File: config.mk
export PLATFORM = asap7
export DESIGN_NAME = led_speed_sched_flat
export DESIGN_NICKNAME = d
export VERILOG_FILES = /design/src/rtl/led_speed_sched_if.sv /design/src/rtl/led_speed_sched.sv /design/src/flat_wrapper.sv
export SDC_FILE = /design/constraint.sdc
export NUM_CORES = 1
export LEC_CHECK = 0
export ABC_AREA = 1
export BUFFER_PORTS_ARGS = -buffer_cell BUFx3_ASAP7_75t_R
export CORE_MARGIN = 0.5
export CORE_UTILIZATION = 57
export CORNER = TC
export CTS_CLUSTER_DIAMETER = 10
export DETAILED_ROUTE_END_ITERATION = 10
export PLACE_DENSITY = 0.79
export REMOVE_ABC_BUFFERS = 1
export SYNTH_ARGS = -nofsm -noshare
export SYNTH_HDL_FRONTEND = slang
export SYNTH_SLANG_ARGS = --single-unit
export TNS_END_PERCENT = 50
File: constraint.sdc
# times in ps, capacitances in fF
create_clock -name clk_src -period 620 [get_ports clk_src]
set_clock_uncertainty 20 [all_clocks]
set_input_delay 62 -clock clk_src [delete_from_list [all_inputs] [get_ports clk_src]]
set_output_delay 62 -clock clk_src [all_outputs]
set_load 0.5 [all_outputs]
File: src/rtl/led_speed_sched_if.sv
// Control/status bundle between the board control logic and the LED speed
// scheduler: table programming, sequence control and the divider output.
interface led_speed_sched_if #(
  parameter int DIV_W   = 24,
  parameter int STEPS   = 4,
  parameter int DWELL_W = 16
);
  localparam int AW = $clog2(STEPS);

  logic               cfg_we;
  logic [AW-1:0]      cfg_addr;
  logic [DIV_W-1:0]   cfg_div;
  logic [DWELL_W-1:0] cfg_dwell;
  logic               loop;
  logic               start;
  logic               stop;
  logic [DIV_W-1:0]   divider;
  logic               busy;
  logic [AW-1:0]      step_idx;
  logic               done;
  logic               cfg_err;

  // Board control side: programs the table and starts/stops sequences.
  modport master (
    output cfg_we, cfg_addr, cfg_div, cfg_dwell, loop, start, stop,
    input  divider, busy, step_idx, done, cfg_err
  );

  // Scheduler side.
  modport slave (
    input  cfg_we, cfg_addr, cfg_div, cfg_dwell, loop, start, stop,
    output divider, busy, step_idx, done, cfg_err
  );
endinterface

File: src/rtl/led_speed_sched.sv
// LED sweep-speed scheduler: walks a table of (divider, dwell) steps,
// ramping the knight-rider divider linearly toward each target and holding
// it for the programmed number of scheduler ticks.
module led_speed_sched #(
  parameter int               DIV_W       = 24,
  parameter int               STEPS       = 4,
  parameter int               DWELL_W     = 16,
  parameter int               TICK_DIV    = 50000,
  parameter int               RAMP_STEP   = 1000,
  parameter logic [DIV_W-1:0] DEFAULT_DIV = 24'd5000000
) (
  input logic              clk_src,
  input logic              reset_n,
  led_speed_sched_if.slave bus
);
  localparam int AW = $clog2(STEPS);
  localparam int PW = $clog2(TICK_DIV);
  localparam logic [PW-1:0]      TICK_LAST = PW'(TICK_DIV - 1);
  localparam logic [PW-1:0]      PRESC_ONE = PW'(1);
  localparam logic [DIV_W-1:0]   STEP_C    = DIV_W'(RAMP_STEP);
  localparam logic [AW-1:0]      LAST_IDX  = AW'(STEPS - 1);
  localparam logic [AW-1:0]      IDX_ONE   = AW'(1);
  localparam logic [DWELL_W-1:0] DWELL_ONE = DWELL_W'(1);
  localparam bit                 JUMP      = (RAMP_STEP == 0);

  typedef enum logic [1:0] {IDLE = 2'd0, RAMP = 2'd1, DWELL = 2'd2} state_t;

  state_t             state_r, state_nx_s;
  logic [PW-1:0]      presc_r, presc_nx_s;
  logic [DIV_W-1:0]   divider_r, divider_nx_s;
  logic [AW-1:0]      step_idx_r, step_nx_s;
  logic [DWELL_W-1:0] dwell_cnt_r, dwell_nx_s;
  logic               loop_r, loop_nx_s;
  logic               busy_r, done_r, done_nx_s, cfg_err_r, cfg_err_nx_s;
  logic [DIV_W-1:0]   div_tab_r   [STEPS];
  logic [DWELL_W-1:0] dwell_tab_r [STEPS];
  logic               tick_s, wr_ok_s;
  logic [DIV_W-1:0]   tgt_s, diff_s;

  // Unsigned distance between the current divider and a target.
  function automatic logic [DIV_W-1:0] abs_diff(input logic [DIV_W-1:0] a,
                                                input logic [DIV_W-1:0] b);
    if (a > b) return a - b;
    else       return b - a;
  endfunction

  assign tick_s  = (state_r != IDLE) && (presc_r == TICK_LAST);
  assign tgt_s   = div_tab_r[step_idx_r];
  assign diff_s  = abs_diff(divider_r, tgt_s);
  // A zero divider would stall the pattern block, so zero targets are refused.
  assign wr_ok_s = bus.cfg_we && (state_r == IDLE) && (bus.cfg_div != {DIV_W{1'b0}});
  assign cfg_err_nx_s = bus.cfg_we && !wr_ok_s;

  // Next-state and datapath decisions for the IDLE/RAMP/DWELL sequencer.
  always_comb begin
    state_nx_s   = state_r;
    divider_nx_s = divider_r;
    step_nx_s    = step_idx_r;
    dwell_nx_s   = dwell_cnt_r;
    loop_nx_s    = loop_r;
    done_nx_s    = 1'b0;
    if (tick_s || state_r == IDLE) presc_nx_s = {PW{1'b0}};
    else                           presc_nx_s = presc_r + PRESC_ONE;

    case (state_r)
      IDLE: begin
        if (bus.start) begin
          step_nx_s  = {AW{1'b0}};
          loop_nx_s  = bus.loop;
          state_nx_s = RAMP;
        end else begin
          state_nx_s = IDLE;
        end
      end
      RAMP: begin
        if (!tick_s) begin
          state_nx_s = RAMP;
        end else if (JUMP || diff_s <= STEP_C) begin
          divider_nx_s = tgt_s;
          dwell_nx_s   = dwell_tab_r[step_idx_r];
          state_nx_s   = DWELL;
        end else if (divider_r > tgt_s) begin
          divider_nx_s = divider_r - STEP_C;
        end else begin
          divider_nx_s = divider_r + STEP_C;
        end
      end
      DWELL: begin
        if (!tick_s) begin
          state_nx_s = DWELL;
        end else if (dwell_cnt_r != {DWELL_W{1'b0}}) begin
          dwell_nx_s = dwell_cnt_r - DWELL_ONE;
        end else if (step_idx_r != LAST_IDX) begin
          step_nx_s  = step_idx_r + IDX_ONE;
          state_nx_s = RAMP;
        end else if (loop_r) begin
          step_nx_s  = {AW{1'b0}};
          state_nx_s = RAMP;
        end else begin
          done_nx_s  = 1'b1;
          state_nx_s = IDLE;
        end
      end
      default: begin
        state_nx_s = IDLE;
      end
    endcase

    // Abort wins over start and over any tick update: freeze divider/index.
    if (bus.stop) begin
      state_nx_s   = IDLE;
      divider_nx_s = divider_r;
      step_nx_s    = step_idx_r;
      dwell_nx_s   = dwell_cnt_r;
      loop_nx_s    = loop_r;
      presc_nx_s   = {PW{1'b0}};
      done_nx_s    = 1'b0;
    end else begin
      done_nx_s    = done_nx_s;
    end
  end

  // Sequencer state and registered outputs.
  always_ff @(posedge clk_src or negedge reset_n) begin
    if (!reset_n) begin
      state_r     <= IDLE;
      presc_r     <= {PW{1'b0}};
      divider_r   <= DEFAULT_DIV;
      step_idx_r  <= {AW{1'b0}};
      dwell_cnt_r <= {DWELL_W{1'b0}};
      loop_r      <= 1'b0;
      busy_r      <= 1'b0;
      done_r      <= 1'b0;
      cfg_err_r   <= 1'b0;
    end else begin
      state_r     <= state_nx_s;
      presc_r     <= presc_nx_s;
      divider_r   <= divider_nx_s;
      step_idx_r  <= step_nx_s;
      dwell_cnt_r <= dwell_nx_s;
      loop_r      <= loop_nx_s;
      busy_r      <= (state_nx_s != IDLE);
      done_r      <= done_nx_s;
      cfg_err_r   <= cfg_err_nx_s;
    end
  end

  // Step table; a write in the same cycle as start lands before step 0 is read.
  always_ff @(posedge clk_src or negedge reset_n) begin
    if (!reset_n) begin
      for (int i = 0; i < STEPS; i++) begin
        div_tab_r[i]   <= DEFAULT_DIV;
        dwell_tab_r[i] <= {DWELL_W{1'b0}};
      end
    end else if (wr_ok_s) begin
      div_tab_r[bus.cfg_addr]   <= bus.cfg_div;
      dwell_tab_r[bus.cfg_addr] <= bus.cfg_dwell;
    end
  end

  assign bus.divider  = divider_r;
  assign bus.busy     = busy_r;
  assign bus.step_idx = step_idx_r;
  assign bus.done     = done_r;
  assign bus.cfg_err  = cfg_err_r;
endmodule

File: src/flat_wrapper.sv
// flat-port wrapper written by rule: the top's interface ports become plain ports
module led_speed_sched_flat 
#(
  parameter int               DIV_W       = 24,
  parameter int               STEPS       = 4,
  parameter int               DWELL_W     = 16,
  parameter int               TICK_DIV    = 50000,
  parameter int               RAMP_STEP   = 1000,
  parameter logic [DIV_W-1:0] DEFAULT_DIV = 24'd5000000
)
  (clk_src, reset_n, bus_cfg_we, bus_cfg_addr, bus_cfg_div, bus_cfg_dwell, bus_loop, bus_start, bus_stop, bus_divider, bus_busy, bus_step_idx, bus_done, bus_cfg_err);
  led_speed_sched_if #(.DIV_W(DIV_W), .STEPS(STEPS), .DWELL_W(DWELL_W)) bus_i ();
  input logic clk_src;
  input logic reset_n;
  input wire logic [$bits(bus_i.cfg_we)-1:0] bus_cfg_we;
  input wire logic [$bits(bus_i.cfg_addr)-1:0] bus_cfg_addr;
  input wire logic [$bits(bus_i.cfg_div)-1:0] bus_cfg_div;
  input wire logic [$bits(bus_i.cfg_dwell)-1:0] bus_cfg_dwell;
  input wire logic [$bits(bus_i.loop)-1:0] bus_loop;
  input wire logic [$bits(bus_i.start)-1:0] bus_start;
  input wire logic [$bits(bus_i.stop)-1:0] bus_stop;
  output wire logic [$bits(bus_i.divider)-1:0] bus_divider;
  output wire logic [$bits(bus_i.busy)-1:0] bus_busy;
  output wire logic [$bits(bus_i.step_idx)-1:0] bus_step_idx;
  output wire logic [$bits(bus_i.done)-1:0] bus_done;
  output wire logic [$bits(bus_i.cfg_err)-1:0] bus_cfg_err;
  assign bus_i.cfg_we = bus_cfg_we;
  assign bus_i.cfg_addr = bus_cfg_addr;
  assign bus_i.cfg_div = bus_cfg_div;
  assign bus_i.cfg_dwell = bus_cfg_dwell;
  assign bus_i.loop = bus_loop;
  assign bus_i.start = bus_start;
  assign bus_i.stop = bus_stop;
  assign bus_divider = bus_i.divider;
  assign bus_busy = bus_i.busy;
  assign bus_step_idx = bus_i.step_idx;
  assign bus_done = bus_i.done;
  assign bus_cfg_err = bus_i.cfg_err;
  led_speed_sched #(.DIV_W(DIV_W), .STEPS(STEPS), .DWELL_W(DWELL_W), .TICK_DIV(TICK_DIV), .RAMP_STEP(RAMP_STEP), .DEFAULT_DIV(DEFAULT_DIV)) u_core (.clk_src(clk_src), .reset_n(reset_n), .bus(bus_i));
endmodule
==> flow_summary_export.csv <==
group,metric,value,unit
job,maxCapViolations,0,
logic_synthesis,synthFlopType,"DFFASRHQNx1",
timing,slew_violations,0,
setup_path,crit_slowest_cell,"DFFASRHQNx1",
grt,grt_pass1_vias,20200,
logic_synthesis,async_reset_ff_share,100,%
timing,fin_tns_setup,-1245,ps
drt,dr.pass1.iters,6,
drt,vias_per_cell,7.17,
logic_synthesis,synth-seq-cells,224,
die,die_h,22.7,um
cts,cts_tree,"built",
drt,routed-wl-m4,743,um
finish,final_util,72.0,%
finish,fin_cells,3037,
drt,wl_m2,2070,um
placement,hpwl,4780,um
finish,area.growth.synth_to_final,25.2,%
die,dieArea,516,um^2
logic_synthesis,ys_types,40,
timing,hold_ws,-1.59,ps
setup_path,cp.arrival,701,ps
drt,drtAntennaViolNets,0,
timing,min_period,658,ps
pwr,p_total,1650,uW
cts,htree_num_levels,1,
timing,max_clock_freq,1520,MHz
grt,grt_usage,14.9,%
logic_synthesis,yosysWarnings,1,
pwr,p_comb_share,45.9,%
setup_path,critPathCaptureType,"register",
grt,overflow,0,
timing,final-setup-viol-count,43,
timing,rsz0062_at_grt,"true",
pwr,clock_power_share,22.2,%
setup_path,startpoint_type,"register",
setup_path,worst-setup-path-type,"reg2reg",
die,pin_count,77,
run_status,failed_checks,"hold timing, setup timing",
finish,nets,2917,
finish,stdcell_area,337,um^2
drt,drtIter0Drc,345,
hold_path,hold_class,"in2async",
grt,grt_max_degree,86,
setup_path,crit_path_max_fanout,10,
timing,finalWorstSetupSlack,-38.3,ps
die,num_rows,80,
placement,dp_cells,2865,
pwr,intPower,1020,uW
drt,post-route-drc-count,0,
logic_synthesis,synthesis.area,269,um^2
finish,fill_cells,2217,
logic_synthesis,yosysTopAreaCellShare,31.6,%
setup_path,cpPeakStageDelay,61,ps
timing,hold_viol_final,1,
logic_synthesis,syn_area_per_cell,0.125,um^2
placement,placed_area,314,um^2
pwr,seq_power_share,31.9,%
cts,clock_latency,87,ps
grt,grt_pass1_wl,10000,um
timing,fin_crit_sh,106,%
pwr,p_sw,627,uW
pwr,p_leak,0.309,uW
placement,io_buffers,76,
cts,clock_sinks,224,
finish,drive_gt1_share,31.8,%
cts,cts.clk_slew.worst_paths,16,ps
run_status,outcome,"finished, violations left",
drt,wl_m3,3410,um
logic_synthesis,synthTopCellsByArea,"DFFASRHQNx1 (32%), NOR2x1 (11%), OAI21x1 (10%), NAND2x1 (6.9%), AO21x1 (6.5%)",
finish,diodes,0,
pwr,switching_share,38.0,%
cts,clockBufferDepth,3,
die,core_area,468,um^2
logic_synthesis,synth_top_cell_by_area,"DFFASRHQNx1",
cts,root_buffer,"BUFx8",
cts,cts_buffers,16,
timing,worst_pin_slew,248,ps
timing,slew_headroom,22.5,%
die,start_util,57.5,%
drt,vias,21800,
drt,wirelength,6350,um
drt,wl_per_cell,2.09,um
die,die_w,22.7,um
setup_path,cp.required,663,ps
logic_synthesis,synthCells,2148,
setup_path,crit_buf_inv,9,
pwr,powerDensity,4900,mW/mm^2
pwr,ir_drop,0.00259,V
placement,place_congestion,0.641,
setup_path,critPathTopFamily,"simple AND/OR/NAND/NOR gates",
logic_synthesis,seq_area_frac_synth,31.6,%
## worst paths after layout
| kind | start | to | slack [ps] | cells past startpoint |
|---|---|---|---|---|
| max | u_core.bus.step_idx[0] | u_core.dwell_cnt_r[11] | -38 | 27 |
| min | reset_n | u_core.dwell_tab_r[22] | -2 | 3 |
| max reg2reg | u_core.bus.step_idx[0] | u_core.dwell_cnt_r[11] | -38 | 27 |
| min reg2reg | u_core.bus.divider[8] | u_core.bus.divider[8] | 46 | 1 |
| max in group asynchronous | reset_n | u_core.bus.divider[22] | 431 | 3 |
| min in group clk_src | bus_cfg_we | u_core.bus.cfg_err | 4 | 4 |
## worst register-to-register path: stages (launching register included)
cell and delay, ps:
DFFASRHQNx1 61, BUFx3 25, BUFx12f 19, BUFx12f 28
NOR2x2 13, INVx1 11, AOI21x1 16, BUFx3 21
OAI21x1 18, NAND2x2 23, NOR2x1 17, NAND2x1 20
NOR2x1 26, AND3x1 28, AOI21x1 20, BUFx6f 28
BUFx12f 23, AOI21x1 15, NOR2x1 14, NOR2x1 12
NAND2x1 19, INVx1 15, NAND3x1 24, NOR2x2 25
AOI21x1 31, BUFx3 33, OAI21x1 16, NAND2x2 15
## layout by cell type (no fill, tap or decap), types with 47 or more instances in the layout
cell type and instances:
BUFx3 418, NOR2x1 330, INVx1 263, OAI21x1 230, DFFASRHQNx1 224, TIEHIx1 224
NAND2x1 210, AO21x1 200, AOI21x1 121, OA21x2 112, BUFx2 93, XOR2x2 69
NAND3x1 61, AND2x2 51, AND3x1 47
## area by class of cell
class	count	area, um^2	area share (%)
tap	160	4.67	1.39
clock inverter	6	1.15	0.342
sequential	224	84.9	25.2
inverter	269	11.9	3.54
clock buffer	21	5.54	1.65
tie	224	9.80	2.91
timing repair buffer	576	54.9	16.3
multi-input combinational	1557	164	48.7
## cells by family (layout without fill, tap and decap cells)
kind of cell / count (synthesis) / in the layout / synth area share, %
DFF: 224 / 224 / 31.6
buffers and inverters: 366 / 872 / 7.96
and+or+nand+nor: 783 / 783 / 28.1
AOI/OAI and AO/OA: 698 / 698 / 27.8
xor gates and xnor gates: 75 / 75 / 4.47
adders and majority gates: 1 / 1 / 0.0759
other: 1 / 224 / 0.0163
## power groups by stage
stage | Sequential, uW | Clock, uW | Combinational (uW)
after floorplan | 524 | 0 | 539
after global placement | 531 | 0 | 716
after detailed placement | 532 | 0 | 725
after CTS | 526 | 367 | 747
after global routing | 531 | 380 | 789
final | 527 | 367 | 757
## layer usage
layer / share of wire [%] / track usage, %
M5: 2.1 / 1.96
M3: 54 / 33.7
M2: 33 / 34.3
M4: 12 / 2.01
M6: 0 / 0
M7: 0 / 0
## sequential cells by signal, summed over array words and instances (netlist names)
signal               count
u_core.div_tab_r        96
u_core.dwell_tab_r      64
u_core.bus.divider      24
u_core.dwell_cnt_r      16
u_core.presc_r          16
u_core.bus.step_idx      2
u_core.state_r           2
u_core.bus.busy          1
u_core.bus.cfg_err       1
u_core.bus.done          1
u_core.loop_r            1
## synthesized netlist by cell type, drive strengths merged, types with 51 or more instances
master,count
AO21,200
AOI21,121
XOR2,69
BUF,97
OAI21,230
DFFASRHQN,224
OA21,112
NAND2,235
NAND3,63
INV,269
AND2,51
NOR2,354
## repair_timing
item | in CTS | in global routing
hold buffers | 91 | 0
pin swaps | 27 | 21
endpoints found under the setup margin | 43 | 43
setup buffers | 27 | 20
cloned | 4 | 4
resized for setup | 43 | 29
endpoints found under the hold margin | 208 | 0
## per-stage QoR
| step | setup WS (ps) | hold slack, ps |
|---|---|---|
| final | -38.3 | -1.59 |
| after global routing | -62.2 | 0.319 |
| after CTS | -24.3 | 0.959 |
| after detailed placement | -61.0 | 45.0 |
| after global placement | -55.4 | 44.8 |
| after floorplan | -1029 | 15.3 |
Power figures use the tool's default switching activity.
